$ cat src/rtl/display_pkg.sv
// Shared FSM encodings, segment constants and the BCD add-3 helper for the display driver.
package display_pkg;

  typedef enum logic [1:0] {
    IDLE  = 2'd0,
    SHIFT = 2'd1,
    DONE  = 2'd2
  } state_t;

  localparam int NUM_DIGITS = 4;

  // Segment order {g,f,e,d,c,b,a}, active low.
  localparam logic [6:0] SEG_BLANK = 7'b1111111;
  localparam logic [6:0] SEG_0     = 7'b1000000;
  localparam logic [6:0] SEG_1     = 7'b1111001;
  localparam logic [6:0] SEG_2     = 7'b0100100;
  localparam logic [6:0] SEG_3     = 7'b0110000;
  localparam logic [6:0] SEG_4     = 7'b0011001;
  localparam logic [6:0] SEG_5     = 7'b0010010;
  localparam logic [6:0] SEG_6     = 7'b0000010;
  localparam logic [6:0] SEG_7     = 7'b1111000;
  localparam logic [6:0] SEG_8     = 7'b0000000;
  localparam logic [6:0] SEG_9     = 7'b0010000;

  function automatic logic [15:0] bcd_add3(input logic [15:0] s);
    logic [15:0] r;
    r = s;
    for (int i = 0; i < NUM_DIGITS; i++) begin
      if (s[i*4 +: 4] >= 4'd5) r[i*4 +: 4] = s[i*4 +: 4] + 4'd3;
    end
    return r;
  endfunction

endpackage

$ cat src/rtl/seg7_encoder.sv
// Nibble to active-low 7-segment pattern; anything above 9 is blanked.
module seg7_encoder
  import display_pkg::*;
(
  input  logic [3:0] nibble,
  output logic [6:0] seg
);

  always_comb begin
    seg = SEG_BLANK;
    case (nibble)
      4'd0:    seg = SEG_0;
      4'd1:    seg = SEG_1;
      4'd2:    seg = SEG_2;
      4'd3:    seg = SEG_3;
      4'd4:    seg = SEG_4;
      4'd5:    seg = SEG_5;
      4'd6:    seg = SEG_6;
      4'd7:    seg = SEG_7;
      4'd8:    seg = SEG_8;
      4'd9:    seg = SEG_9;
      default: seg = SEG_BLANK;
    endcase
  end

endmodule

$ cat src/rtl/bcd_display_driver.sv
// Captures a binary result, converts it to BCD one bit per clock and scans it onto a 4-digit display.
// Optional leading-zero blanking is enabled by defining LEADING_ZERO_BLANK_EN.
module bcd_display_driver
  import display_pkg::*;
#(
  parameter int clk_freq   = 50000000,
  parameter int DATAWIDTH  = 8,
  parameter int REFRESH_HZ = 1000
) (
  input  logic                 clk,
  input  logic                 lowRst,
  input  logic [DATAWIDTH-1:0] sDataIn,
  input  logic                 sLoad,
  output logic                 sBusy,
  output logic                 sDone,
  output logic [6:0]           sSeg,
  output logic [3:0]           sAnode
);

  localparam int DIVIDE = clk_freq / (REFRESH_HZ * 4);
  localparam int PW     = $clog2(DIVIDE);
  localparam int CW     = $clog2(DATAWIDTH + 1);

  state_t                 state;
  logic [DATAWIDTH-1:0]   shift_q;
  logic [15:0]            scratch_q;
  logic [15:0]            disp_q;
  logic [CW-1:0]          iter_q;
  logic [PW-1:0]          presc_q;
  logic [1:0]             idx_q;
  logic [16+DATAWIDTH-1:0] shifted;
  logic [3:0]             cur_nibble;
  logic [6:0]             enc_seg;
  logic [6:0]             seg_next;
  logic                   upper_zero;

  assign shifted = {bcd_add3(scratch_q), shift_q} << 1;

  always_ff @(posedge clk or negedge lowRst) begin
    if (!lowRst) begin
      state     <= IDLE;
      sBusy     <= 1'b0;
      sDone     <= 1'b0;
      shift_q   <= '0;
      scratch_q <= '0;
      iter_q    <= '0;
      disp_q    <= '0;
    end else begin
      sDone <= 1'b0;
      case (state)
        IDLE: begin
          if (sLoad) begin
            shift_q   <= sDataIn;
            scratch_q <= '0;
            iter_q    <= '0;
            sBusy     <= 1'b1;
            state     <= SHIFT;
          end
        end
        SHIFT: begin
          scratch_q <= shifted[16+DATAWIDTH-1:DATAWIDTH];
          shift_q   <= shifted[DATAWIDTH-1:0];
          iter_q    <= iter_q + CW'(1);
          if (iter_q == CW'(DATAWIDTH - 1)) state <= DONE;
        end
        DONE: begin
          disp_q <= scratch_q;
          sDone  <= 1'b1;
          sBusy  <= 1'b0;
          state  <= IDLE;
        end
        default: state <= IDLE;
      endcase
    end
  end

  assign cur_nibble = disp_q[{idx_q, 2'b00} +: 4];

  seg7_encoder u_seg7_encoder (
    .nibble (cur_nibble),
    .seg    (enc_seg)
  );

`ifdef LEADING_ZERO_BLANK_EN
  // A digit is blank when it and every more significant digit are zero; digit 0 always shows.
  always_comb begin
    upper_zero = 1'b0;
    case (idx_q)
      2'd1:    upper_zero = (disp_q[15:4] == 12'd0);
      2'd2:    upper_zero = (disp_q[15:8] == 8'd0);
      2'd3:    upper_zero = (disp_q[15:12] == 4'd0);
      default: upper_zero = 1'b0;
    endcase
  end
`else
  assign upper_zero = 1'b0;
`endif

  assign seg_next = upper_zero ? SEG_BLANK : enc_seg;

  // Outputs reflect the digit selected before the index advances, so digit 0 lights first.
  always_ff @(posedge clk or negedge lowRst) begin
    if (!lowRst) begin
      presc_q <= '0;
      idx_q   <= 2'd0;
      sSeg    <= SEG_BLANK;
      sAnode  <= 4'b1111;
    end else if (presc_q == PW'(DIVIDE - 1)) begin
      presc_q <= '0;
      idx_q   <= idx_q + 2'd1;
      sAnode  <= ~(4'b0001 << idx_q);
      sSeg    <= seg_next;
    end else begin
      presc_q <= presc_q + PW'(1);
    end
  end

endmodule

$ cat config.mk
export PLATFORM = asap7
export DESIGN_NAME = bcd_display_driver
export DESIGN_NICKNAME = d
export VERILOG_FILES = /design/src/rtl/display_pkg.sv /design/src/rtl/seg7_encoder.sv /design/src/rtl/bcd_display_driver.sv
export SDC_FILE = /design/constraint.sdc
export NUM_CORES = 1
export LEC_CHECK = 0
export BUFFER_PORTS_ARGS = -buffer_cell BUFx4_ASAP7_75t_R
export CORE_MARGIN = 0.75
export CORE_UTILIZATION = 50
export CORNER = BC
export CTS_BUF_LIST = BUFx2_ASAP7_75t_R
export DETAILED_ROUTE_END_ITERATION = 16
export HOLD_SLACK_MARGIN = 8.0
export PLACE_DENSITY = 0.66
export SLEW_MARGIN = 10
export SYNTH_ARGS = -nofsm -noshare
export SYNTH_HDL_FRONTEND = slang
export SYNTH_SLANG_ARGS = --single-unit
export TNS_END_PERCENT = 10
$ cat constraint.sdc
# times in ps, capacitances in fF
create_clock -name clk -period 224 [get_ports clk]
set_input_delay 22.4 -clock clk [delete_from_list [all_inputs] [get_ports clk]]
set_output_delay 22.4 -clock clk [all_outputs]
set_load 1 [all_outputs]
$ cat asap7_excerpts/config.mk
# Some lines of asap7/config.mk
# A value set with ?= is a default, which the design's own settings replace.
export DONT_USE_CELLS          = *x1p*_ASAP7* *xp*_ASAP7*
export DONT_USE_CELLS          += SDF* ICG*
export MIN_ROUTING_LAYER       ?= M2
export MIN_CLK_ROUTING_LAYER   ?= M4
export MAX_ROUTING_LAYER       ?= M7
$ cat asap7_excerpts/tech.lef
# Some lines of asap7/lef/asap7_tech_1x_201209.lef
LAYER M1
  TYPE ROUTING ;
  DIRECTION VERTICAL ;
  PITCH 0.036 ;
  WIDTH 0.018 ;
END M1
LAYER M2
  TYPE ROUTING ;
  DIRECTION HORIZONTAL ;
  WIDTH 0.018 ;
  PITCH 0.045 0.036 ;
END M2
LAYER M3
  TYPE ROUTING ;
  DIRECTION VERTICAL ;
  PITCH 0.036 ;
  WIDTH 0.018 ;
END M3
LAYER M4
  TYPE ROUTING ;
  DIRECTION HORIZONTAL ;
  PITCH 0.048 ;
  WIDTH 0.024 ;
END M4
LAYER M5
  TYPE ROUTING ;
  DIRECTION VERTICAL ;
  PITCH 0.048 ;
  WIDTH 0.024 ;
END M5
LAYER M6
  TYPE ROUTING ;
  DIRECTION HORIZONTAL ;
  PITCH 0.064 ;
  WIDTH 0.032 ;
END M6
LAYER M7
  TYPE ROUTING ;
  DIRECTION VERTICAL ;
  PITCH 0.064 ;
  WIDTH 0.032 ;
  TYPE ROUTING ;
  DIRECTION VERTICAL ;
END M7
# Some lines of asap7/lef/asap7sc7p5t_28_R_1x_220121a.lef
SITE asap7sc7p5t
  CLASS CORE ;
  SIZE 0.054 BY 0.270 ;
END asap7sc7p5t
$ cat asap7_excerpts/setRC.tcl
# Some lines of asap7/setRC.tcl
# Resistance in kohm and capacitance in fF, per um of wire. Final timing uses extracted values instead.
set_layer_rc -layer M2 -resistance 4.62311E-02 -capacitance 1.84542E-01
set_layer_rc -layer M3 -resistance 3.63251E-02 -capacitance 1.53955E-01
set_layer_rc -layer M4 -resistance 2.03083E-02 -capacitance 1.89434E-01
set_layer_rc -layer M5 -resistance 1.93005E-02 -capacitance 1.71593E-01
set_layer_rc -layer M6 -resistance 1.18619E-02 -capacitance 1.76146E-01
set_layer_rc -layer M7 -resistance 1.25311E-02 -capacitance 1.47030E-01
set_wire_rc -signal -resistance 3.23151E-02 -capacitance 1.73323E-01
set_wire_rc -clock -resistance 5.13971E-02 -capacitance 1.44549E-01
$ cat asap7_excerpts/cells.lib
/* Parts of the Liberty data used for synthesis and timing (excerpt, values as in the source). It
   holds, for a selection of cell families, the type with the most instances after synthesis of run
   1. Some cells of the worst setup path after synthesis of run 1 are included. Some of that path's
   arcs have their delay table, in full. Of an arc's conditions, only those that set its delay on
   the path are kept. The other tables are samples, cut to their first index points. Units and
   nominal conditions, the same in each file, are given once. Other cells, attributes and tables are
   omitted. */
/* asap7/lib/NLDM/asap7sc7p5t_INVBUF_RVT_FF_nldm_220122.lib.gz */
library (asap7sc7p5t_INVBUF_RVT_FF_nldm_211120) {
  delay_model : table_lookup;
  capacitive_load_unit (1,ff);
  leakage_power_unit : "1pW";
  time_unit : "1ps";
  voltage_unit : "1V";
  nom_temperature : 0;
  nom_voltage : 0.77;
  operating_conditions (PVT_0P77V_0C) {
    process : 1;
    temperature : 0;
    voltage : 0.77;
  }
  cell (INVx1_ASAP7_75t_R) {
    area : 0.04374;
    leakage_power () {
      value : 32.6162;
    }
    pin (Y) {
      direction : output;
      function : "!A";
    }
    pin (A) {
      direction : input;
      capacitance : 0.683716;
    }
  }
}
/* asap7/lib/NLDM/asap7sc7p5t_OA_RVT_FF_nldm_211120.lib.gz */
library (asap7sc7p5t_OA_RVT_FF_nldm_211120) {
  lu_table_template (delay_template_7x7_x1) {
    variable_1 : input_net_transition;
    variable_2 : total_output_net_capacitance;
  }
  cell (OA211x2_ASAP7_75t_R) {
    area : 0.11664;
    pin (Y) {
      direction : output;
      function : "(A1 * B * C) + (A2 * B * C)";
      timing () {
        related_pin : "B";
        timing_sense : positive_unate;
        timing_type : combinational;
        when : "(A1 * !A2 * C)";
        cell_rise (delay_template_7x7_x1) {
          index_1 ("5, 10, 20, 40, 80, 160, 320");
          index_2 ("1.44, 2.88, 5.76, 11.52, 23.04, 46.08, 92.16");
          values ( \
            "19.9853, 22.859, 27.6357, 35.9594, 51.4934, 81.8854, 142.439", \
            "21.0047, 23.8775, 28.6563, 36.9866, 52.5196, 82.9174, 143.468", \
            "23.1398, 26.0131, 30.7879, 39.1017, 54.6335, 85.0333, 145.587", \
            "26.4805, 29.3783, 34.2161, 42.6223, 58.17, 88.5883, 149.136", \
            "31.1731, 34.1676, 39.0616, 47.5133, 63.1819, 93.7542, 154.264", \
            "36.3598, 39.571, 44.6272, 53.0895, 68.7343, 99.3143, 159.993", \
            "40.5788, 44.1709, 49.7275, 58.5501, 74.2858, 104.497, 165.414" \
          );
        }
      }
    }
    pin (A1) {
      direction : input;
      capacitance : 0.541166;
    }
    pin (A2) {
      direction : input;
      capacitance : 0.570419;
    }
    pin (B) {
      direction : input;
      capacitance : 0.437017;
    }
    pin (C) {
      direction : input;
      capacitance : 0.447261;
    }
  }
}
/* asap7/lib/NLDM/asap7sc7p5t_SIMPLE_RVT_FF_nldm_211120.lib.gz */
library (asap7sc7p5t_SIMPLE_RVT_FF_nldm_250407) {
  lu_table_template (delay_template_7x7) {
    variable_1 : input_net_transition;
    variable_2 : total_output_net_capacitance;
  }
  cell (NAND2x1_ASAP7_75t_R) {
    area : 0.08748;
    cell_leakage_power : 73.0228;
    leakage_power () {
      value : 73.0228;
    }
    pin (Y) {
      direction : output;
      function : "(!A) + (!B)";
    }
    pin (A) {
      direction : input;
      capacitance : 1.07898;
    }
    pin (B) {
      direction : input;
      capacitance : 1.08055;
    }
  }
  cell (OR3x1_ASAP7_75t_R) {
    area : 0.08748;
    pin (Y) {
      direction : output;
      function : "(A) + (B) + (C)";
      timing () {
        related_pin : "C";
        timing_sense : positive_unate;
        timing_type : combinational;
        cell_fall (delay_template_7x7) {
          index_1 ("5, 10, 20, 40, 80, 160, 320");
          index_2 ("0.72, 1.44, 2.88, 5.76, 11.52, 23.04, 46.08");
          values ( \
            "19.7481, 22.3152, 26.5745, 33.9556, 47.627, 74.3527, 127.546", \
            "20.6325, 23.1986, 27.4568, 34.8433, 48.5186, 75.2448, 128.466", \
            "22.3352, 24.8895, 29.1497, 36.5426, 50.231, 76.9363, 130.167", \
            "24.8863, 27.5249, 31.9081, 39.4055, 53.1461, 79.8719, 133.097", \
            "28.8688, 31.6153, 36.1276, 43.787, 57.6517, 84.5071, 137.781", \
            "35.5537, 38.5003, 43.2339, 51.0964, 65.1403, 92.0723, 145.468", \
            "46.9844, 50.262, 55.4162, 63.687, 78.1133, 105.19, 158.615" \
          );
        }
      }
    }
    pin (A) {
      direction : input;
      capacitance : 0.653695;
    }
    pin (B) {
      direction : input;
      capacitance : 0.613187;
    }
    pin (C) {
      direction : input;
      capacitance : 0.646268;
    }
  }
}
/* asap7/lib/NLDM/asap7sc7p5t_SEQ_RVT_FF_nldm_220123.lib */
library (asap7sc7p5t_SEQ_RVT_FF_nldm_220123) {
  lu_table_template (delay_template_7x7) {
    variable_1 : input_net_transition;
    variable_2 : total_output_net_capacitance;
  }
  power_lut_template (passive_power_template_7x1) {
    variable_1 : input_transition_time;
  }
  cell (DFFASRHQNx1_ASAP7_75t_R) {
    area : 0.37908;
    leakage_power () {
      value : 190.671;
    }
    pin (QN) {
      direction : output;
      function : "IQN";
      timing () {
        related_pin : "CLK";
        timing_sense : non_unate;
        timing_type : rising_edge;
        cell_fall (delay_template_7x7) {
          index_1 ("5, 10, 20, 40, 80, 160, 320");
          index_2 ("0.72, 1.44, 2.88, 5.76, 11.52, 23.04, 46.08");
          values ( \
            "36.5224, 40.4407, 46.7566, 56.3899, 71.9257, 99.6584, 153.253", \
            "38.0546, 41.9779, 48.2945, 57.9249, 73.4601, 101.169, 154.744", \
            "40.8568, 44.7739, 51.0991, 60.73, 76.2625, 103.966, 157.508", \
            "45.0069, 48.9207, 55.2367, 64.8754, 80.4174, 108.155, 161.747", \
            "50.5199, 54.4289, 60.7485, 70.3828, 85.9414, 113.695, 167.257", \
            "57.7569, 61.6462, 67.9493, 77.5765, 93.1119, 120.851, 174.49", \
            "66.8251, 70.6945, 76.9778, 86.5942, 102.135, 129.85, 183.41" \
          );
        }
      }
    }
    pin (CLK) {
      direction : input;
      capacitance : 0.503152;
      internal_power () {
        when : "(!D * !RESETN * !SETN * !QN)";
        rise_power (passive_power_template_7x1) {
          index_1 ("5, 10, 20");
          values ( \
            "0.3345, 0.32966, 0.324972" \
          );
        }
      }
    }
    pin (D) {
      direction : input;
      capacitance : 0.623429;
    }
    pin (RESETN) {
      direction : input;
      capacitance : 0.802909;
    }
    pin (SETN) {
      direction : input;
      capacitance : 1.16446;
    }
    ff (IQN,IQNN) {
      clear : "!SETN";
      clocked_on : "CLK";
      next_state : "!D";
      preset : "!RESETN";
    }
  }
}
# After elaboration in Yosys (flattened, before gate mapping)
# Memory sizes are Yosys's and may differ from the RTL's. A register that Yosys moved wholly into a read port is not among the register bits.
# Cells that the tools add are included.
# totals
mem_bits_ro	112
out_inout_bits	13
n_memories	1
register_bits	68
inputBits	11
elab_cells	55
# mem_list
name	words	word_bits	read_ports	rd_ports_with_merged_regs	write_ports	line	rtl
(name not given)	16	7	1	1	0	seg7_encoder.sv:11	case (nibble)
# classes
shifts	2
muxes	17
n_eq_ne	6
n_lt_le_gt_ge	4
add_sub_neg	7
bitwise_logic	1
n_reduce_logical	7
# op_table
op	count
case mux 16 bit (2 select lines)	1
>= comparator 4 x 3 -> 1 bit, second input constant	4
2-to-1 mux 16 bit	1
2-to-1 mux 4 bit	4
case mux 8 bit (2 select lines)	1
indexed part select 16 x 5 -> 4 bit	1
adder 14 x 1 -> 14 bit, second input constant	1
equality test 14 bit, second input constant	1
2-to-1 mux 14 bit	1
adder 4 x 2 -> 4 bit, second input constant	3
2-to-1 mux 8 bit	1
case mux 4 bit (2 select lines)	1
AND reduction 2 bit	3
adder 4 x 1 -> 4 bit, second input constant	1
equality test 4 x 3 -> 1 bit, second input constant	1
2-to-1 mux 2 bit	2
inequality test 2 bit, second input constant	2
NOT 4 bit	1
case mux 2 bit (2 select lines)	1
nonzero test 2 bit	2
<< shifter 1 x 2 -> 4 bit, first input constant	1
adder 3 x 2 -> 3 bit, second input constant	1
2-to-1 mux 3 bit	1
adder 2 x 1 -> 2 bit, second input constant	1
other kinds (6)	7

# Depth between registers and ports, before layout
# Gate-level depths: netlist of run 1.
# logic_depth
ltp_word	3
depth_mapped	7
ltp_nobuf	5

# By module
# From an unflattened synthesis of run 1, not the netlist that was laid out.
# unflattened
cells_unflattened	397
area_unflattened_um2	58.582
# modules_own_cells
mod	cells_each	instances	area_per_inst_um2
bcd_display_driver	372	1	55.798
seg7_encoder	25	1	2.785

# Worst setup path after synthesis of run 1
# No wires, ideal clock.
# synth_path
path_type	flip-flop to flip-flop
startpoint	reg presc_q[1]
endpoint	reg presc_q[12]
setup_ps	14.8
period_less_slack_ps	212.0
path_slack_ps	12.0
t_required_ps	209.2
stages_incl_launch_ff	6
arrival_ps	197.2
cell_sequence	DFFASRHQNx1 OR5x1 OR5x1 OR3x1 OAI21x1 OA211x2
# synth_between
elab_chain_cells	2
elab_cells_between_ends	3
# synth_rtl
item	line	rtl
start: declaration	bcd_display_driver.sv:29	logic [PW-1:0] presc_q;
start signal: assignment	bcd_display_driver.sv:114	presc_q <= presc_q + PW'(1);
adder 14 x 1 -> 14 bit or equality test 14 bit (tied branches)	bcd_display_driver.sv:114, bcd_display_driver.sv:108	
2-to-1 mux 14 bit *	bcd_display_driver.sv:108	end else if (presc_q == PW'(DIVIDE - 1)) begin
# Mark *: on every way between the ends. The rest lies on a longest branch, timed or not.
# A chain may end at the register's enable or synchronous reset.

# Worst setup path in the final report of run 1
# Same ends and word-level chain as after synthesis.

# Use of the excerpt's cells after synthesis of run 1
# synth_cells_by_type
cell_type	count	area_um2
DFFASRHQNx1	75	28.431
NAND2x1	34	2.974
INVx1	32	1.400
OA211x2	21	2.449
OR3x1	8	0.700
other types (31)	209	22.745
all cells	379	58.699

# Worst setup path after synthesis of run 1, arc by arc
# No wires, ideal clock.
# synth_launch
path_type	flip-flop to flip-flop
launch_clock_arrival_ps	0.0
# synth_arcs
cell_type	arc	edges	input_transition_ps	fanout	load_cap_fF	cell_delay_ps	t_out_ps
DFFASRHQNx1	CLK->QN	rise->fall	0.0	5	3.99	48.9	48.9
OR5x1	E->Y	fall->fall	32.1	5	3.96	46.8	95.7
OR5x1	E->Y	fall->fall	28.0	3	2.80	42.8	138.5
OR3x1	C->Y	fall->fall	22.3	3	2.71	29.0	167.4
OAI21x1	A2->Y	fall->rise	18.5	1	0.44	9.5	177.0
OA211x2	B->Y	rise->rise	13.9	1	0.62	20.2	197.2
# synth_capture
arrival_ps	197.2
t_required_ps	209.2
path_slack_ps	12.0

==> qor.yml, run 1 <==
sta:
  setup_violations: 0
  timing.fmax_ghz: 4.775
  fin_skew_ps: 3.569
  drv_slew: 0
  grt_setup_unrepaired: "no"
  maxSlewHeadroom: 0.6490
  worst_slew_pin_slew_ps: 112.3
  finalHoldViolCount: 0
  post-route-min-period_ps: 209.4
  fin_crit_sh: 0.9350
  setup_tns_ps: 0
  whs_ps: 15.44
  layout_setup_ws_ps: 14.56
final_layout:
  area_growth_syn_to_layout_pct: 16.62
  nets: 505
  fillers: 624
  insertedDiodeCount: 0
  drive_gt1_frac: 0.2998
setup_path:
  r2r_end: "presc_q[12]"
  path_cells: "OR5x1, OR5x1, OR3x1, OAI21x1, OA211x2"
  r2r_slack_ps: 15
  crit_type: "register to register"
  cp.arrival_ps: 243
  crit_start: "presc_q[1]"
  slowest_delay_ps: 50
  crit_path_end_kind: "register"
  cp_max_fo: 4
  worstSetupStartpointType: "register"
  rr_startpoint: "presc_q[1]"
  cp_slowest_cell: "DFFASRHQNx1"
  critPathCapture: "presc_q[12]"
  path_common_cell: "OR5x1"
  reg2regPathDepth: 5
  required_ps: 257
yosys:
  ys_seq_area_frac: 0.4844
  yosys.area.top_type: "DFFASRHQNx1"
  async_flop_share: 1.000
  syn_inst: 379
  yosysMostFrequentCell: "DFFASRHQNx1"
  avgSynthCellArea_um2: 0.1549
  synth_top_cell_area_share: 0.4844
  synth_area_leaders: "DFFASRHQNx1 48%, NAND2x1 5.1%, OA211x2 4.2%"
  ys.flop_type: "DFFASRHQNx1"
  synth_comb_area_leader: "compound AO/OA/AOI/OAI gates"
  ys_types: 36
  yosys-top-cells-count: "75 x DFFASRHQNx1, 34 x NAND2x1, 32 x INVx1, 25 x AND3x1, 22 x AO21x1"
  syn_area_um2: 58.70
  yosys.area_share.simple: 0.1664
  yosysWarningCount: 1
  synthAdderAreaFrac: 0
  synth-seq-cells: 75
  synth_compound_area_frac: 0.2598
  synth_xor_area_frac: 0.03279
global_route:
  grt_use_total: 0.08367
  grt_pass1_wl_um: 1662
  grt_remaining_overflow: 0
  grt_max_degree: 39
  grt_pass1_vias: 3640
cts:
  ctsResizeCount: 0
  cts_htree_levels: 3
  post_cts.repair.setup_buffers: 0
  cts_sinks: 75
  cts_buffer_depth: 2
  clk_latency_ps: 47
  clkTransAtPathRegs_ps: 26
  root_buffer: "BUFx2"
  numCtsBuffers: 9
  cts_tree: "done"
route:
  drt-initial-drc-count: 129
  antenna_left: 0
  drc: 0
  routed_wl_um: 958
  dr.pass1.iters: 4
  post_drt_via_cell_ratio: 6.711
  avgRoutedWirePerCell_um: 1.666
  via_count: 3859
die:
  pin_count: 24
  chipWidth_um: 12.34
  core-area_um2: 113.7
  rows: 39
  die-area_um2: 152.2
  die_y_um: 12.34
  start_util: 0.5162
flow_run:
  maxCapViolations: 0
run_status:
  status: "completed"
place:
  dp.final_hpwl_um: 675.3
  portBuffers: 23
  place_congestion: 0.5302
  pre_cts_ws_ps: 17.54
min_path:
  hold_path.class: "primary input to register"
  holdPathStages: 4
power_and_ir_drop:
  p_leak_nw: 33.19
  irDropWorstVdd_mv: 8.916
  powerDensity_nw_per_um2: 26360
  p_total_mw: 1.804
==> timing repair <==
action,CTS,global route
endpoints found under the hold margin,55,1
hold buffers,11,1
endpoints found under the setup margin,0,0
==> sequential cells by signal (all words and copies together) (netlist names), 2 cells and up <==
register   count
scratch_q     16
iter_q         4
shift_q        8
disp_q        16
presc_q       14
sSeg           7
state          2
sAnode         4
idx_q          2
==> metal layers <==
| metal | up-vias | wire length [µm] | track usage | part of all wire |
|---|---|---|---|---|
| M5 | 0 | 16 | 0.02438 | 0.017 |
| M4 | 21 | 65 | 0.01694 | 0.068 |
| M6 | 0 | 0 | 0 | 0 |
| M7 | - | 0 | 0 | 0 |
| M3 | 156 | 502 | 0.1746 | 0.52 |
| M2 | 2200 | 373 | 0.1936 | 0.39 |
| M1 | 1482 | - | - | - |
==> kinds of logic (layout without fill, tap and decap cells) <==
kind of cell | Yosys count | count (layout)
AOI/OAI and AO/OA | 126 | 126
DFF | 75 | 75
and+or+nand+nor | 107 | 107
xor gates and xnor gates | 12 | 12
buffers and inverters | 58 | 102
other | 1 | 75
==> report_power, final <==
part	internal [mW]	switching (mW)
clock	0.0660	0.169
combinational	0.420	0.385
sequential	0.591	0.173
==> cell usage in the layout, fill, tap and decap left out, drive strengths merged, types with 2 or more instances in the layout <==
master,instances
AND2,13
AND3,25
AND4,3
AND5,2
AO21,22
AO211,4
AO32,4
AOI21,19
AOI211,4
AOI22,2
BUF,63
DFFASRHQN,75
INV,39
NAND2,34
NOR2,10
OA21,19
OA211,21
OA22,2
OA31,2
OAI21,13
OAI22,11
OR2,3
OR3,10
OR4,3
OR5,3
TIEHI,75
XNOR2,6
XOR2,6
==> worst max-delay path, delay by kind of cell (launching register included) <==
| kind | cells | cell delay, ps |
|---|---|---|
| AOI/OAI and AO/OA | 2 | 30 |
| DFF | 1 | 50 |
| and+or+nand+nor | 3 | 117 |
==> cell type report <==
type	instances	area (µm²)	share of cell area
Timing Repair Buffer	53	4.972	0.07263
Sequential cell	75	28.43	0.4153
Inverter	35	1.575	0.02300
Multi-Input combinational cell	245	26.94	0.3936
Clock buffer	10	0.7290	0.01065
Clock inverter	4	0.2479	0.003621
Tap cell	78	2.274	0.03323
Tie cell	75	3.281	0.04792
==> worst min path at each step <==
stage,from,end,slack [ps]
after detailed placement,shift_q[4],shift_q[4],39
after global placement,shift_q[4],shift_q[4],38
final,sDataIn[0],shift_q[0],15
after global routing,sDataIn[0],shift_q[0],12
after floorplan,lowRst,sAnode[0],-3
after CTS,lowRst,disp_q[6],9
==> through the flow <==
step,instance area [µm²],std cells,utilization
global placement,66.60,549,0.5856
finish,68.45,575,0.6019
CTS,68.38,574,0.6013
floorplan,61.94,453,-
detailed placement,66.60,549,0.5856
global route,68.45,575,0.6019
Note: power is estimated with default switching activity, not from simulation.
==> run 2, diff against run 1 <==
PLACE_DENSITY = 0.73   (was 0.66)
==> qor.yml, run 2 (synthesis gave the netlist of run 1 again) <==
cts:
  cts_tree: "done"
  numCtsBuffers: 9
  cts_htree_levels: 3
  cts_sinks: 75
  ctsResizeCount: 0
  clk_latency_ps: 48
  cts_buffer_depth: 2
  root_buffer: "BUFx2"
  clkTransAtPathRegs_ps: 30
final_layout:
  drive_gt1_frac: 0.3040
  fillers: 639
  insertedDiodeCount: 0
  top_regs: "disp_q x16, scratch_q x16, presc_q x14"
  final_util: 0.6049
  nets: 506
  area_growth_syn_to_layout_pct: 17.19
  layout_common_cells: "75 x DFFASRHQNx1, 75 x TIEHIx1, 34 x NAND2x1, 32 x INVx1, 25 x AND3x1"
  multi_input_area_um2: 26.94
  instances_no_fill: 578
  seq_area_um2: 28.43
sta:
  maxSlewHeadroom: 0.6495
  setup_tns_ps: 0
  worst_slew_pin_slew_ps: 112.2
  fin_crit_sh: 0.9339
  finalHoldViolCount: 0
  setup_violations: 0
  fin_skew_ps: 4.310
  post-route-min-period_ps: 209.2
  timing.fmax_ghz: 4.780
  drv_slew: 0
  grt_setup_unrepaired: "no"
die:
  core-area_um2: 113.7
  chipWidth_um: 12.34
  die_y_um: 12.34
  die-area_um2: 152.2
  start_util: 0.5162
  pin_count: 24
  rows: 39
route:
  via_count: 3908
  dr.pass1.iters: 2
  routed_wl_um: 971
  drt-initial-drc-count: 107
  post_drt_via_cell_ratio: 6.761
  antenna_left: 0
  avgRoutedWirePerCell_um: 1.680
  routed-wl-m4_um: 67
  drc: 0
  wl_m3_um: 520
  wl_m2_um: 366
global_route:
  grt_use_total: 0.08304
  grt_pass1_wl_um: 1654
  grt_max_degree: 40
  grt_remaining_overflow: 0
  grt_pass1_vias: 3632
flow_run:
  maxCapViolations: 0
place:
  place_inst: 550
  dp.final_hpwl_um: 684.8
  portBuffers: 23
  place_congestion: 0.5318
power_and_ir_drop:
  irDropWorstVdd_mv: 7.698
  powerDensity_nw_per_um2: 26810
  p_total_mw: 1.844
  p_leak_nw: 33.52
setup_path:
  worst-path-buf-inv: 1
  required_ps: 258
  crit_path_end_kind: "register"
  worstSetupStartpointType: "register"
  cp_max_fo: 11
  crit_type: "register to register"
  slowest_delay_ps: 58
  path_cells: "OR4x2, NOR3x1, NAND2x1, BUFx3, AOI22x1"
  cp_slowest_cell: "DFFASRHQNx1"
  cp.arrival_ps: 243
  cp_top_family: "simple AND/OR/NAND/NOR gates"
run_status:
  status: "completed"
min_path:
  hold_path.class: "primary input to register"
==> run 2: cell count changes in the layout (fill, tap and decap cells not counted) <==
cell   delta
INVx2     -2
INVx5     +2
BUFx3     +1
INVx3     +1
INVx4     +1
==> run 2: tightest hold or removal path, stage by stage <==
cell and delay, ps:
BUFx4 15, AND3x1 11, OA21x2 15, AO21x1 12
==> run 2: power by group <==
part / internal, mW / switching (mW) / total, mW
Clock: 0.0767 / 0.192 / 0.268
Combinational: 0.420 / 0.391 / 0.811
Sequential: 0.591 / 0.173 / 0.764
==> run 2: cell type report <==
type,instances,area share
sequential,75,0.4133
multi-input combinational,245,0.3917
timing repair buffer,54,0.07355
tie,75,0.04769
tap,78,0.03306
inverter,35,0.02289
clock buffer,10,0.01060
clock inverter,6,0.007206
==> run 2: what timing repair did <==
action,CTS,global route
hold buffers,11,1
hold endpoints to repair,54,1
setup buffers,0,0
==> run 2: layer usage <==
metal,part of all wire,vias to the layer above,track usage
M7,0,-,0
M2,0.38,2251,0.1848
M5,0.018,0,0.02274
M1,-,1486,-
M6,0,0,0
M3,0.54,154,0.1767
M4,0.069,17,0.02117
==> run 2: final timing paths <==
check	endpoint	slack [ps]	depth (start not counted)	start
setup / recovery	sAnode[3]	15	5	presc_q[1]
hold / removal	shift_q[0]	13	4	sDataIn[0]
setup reg to reg	sAnode[3]	15	5	presc_q[1]
hold reg to reg	scratch_q[0]	38	1	shift_q[7]
max in group asynchronous	disp_q[2]	149	5	lowRst
min in group asynchronous	disp_q[8]	19	4	lowRst
==> run 2: stage by stage <==
stage / setup slack (ps) / cell area (µm²) / hold slack (ps)
after CTS: 15.96 / 68.72 / 8.714
after global placement: 23.82 / 66.69 / 38.45
after detailed placement: 20.99 / 66.69 / 38.92
final: 14.80 / 68.79 / 12.52
after global routing: 6.791 / 68.79 / 8.540
after floorplan: 12.05 / 61.94 / -3.392
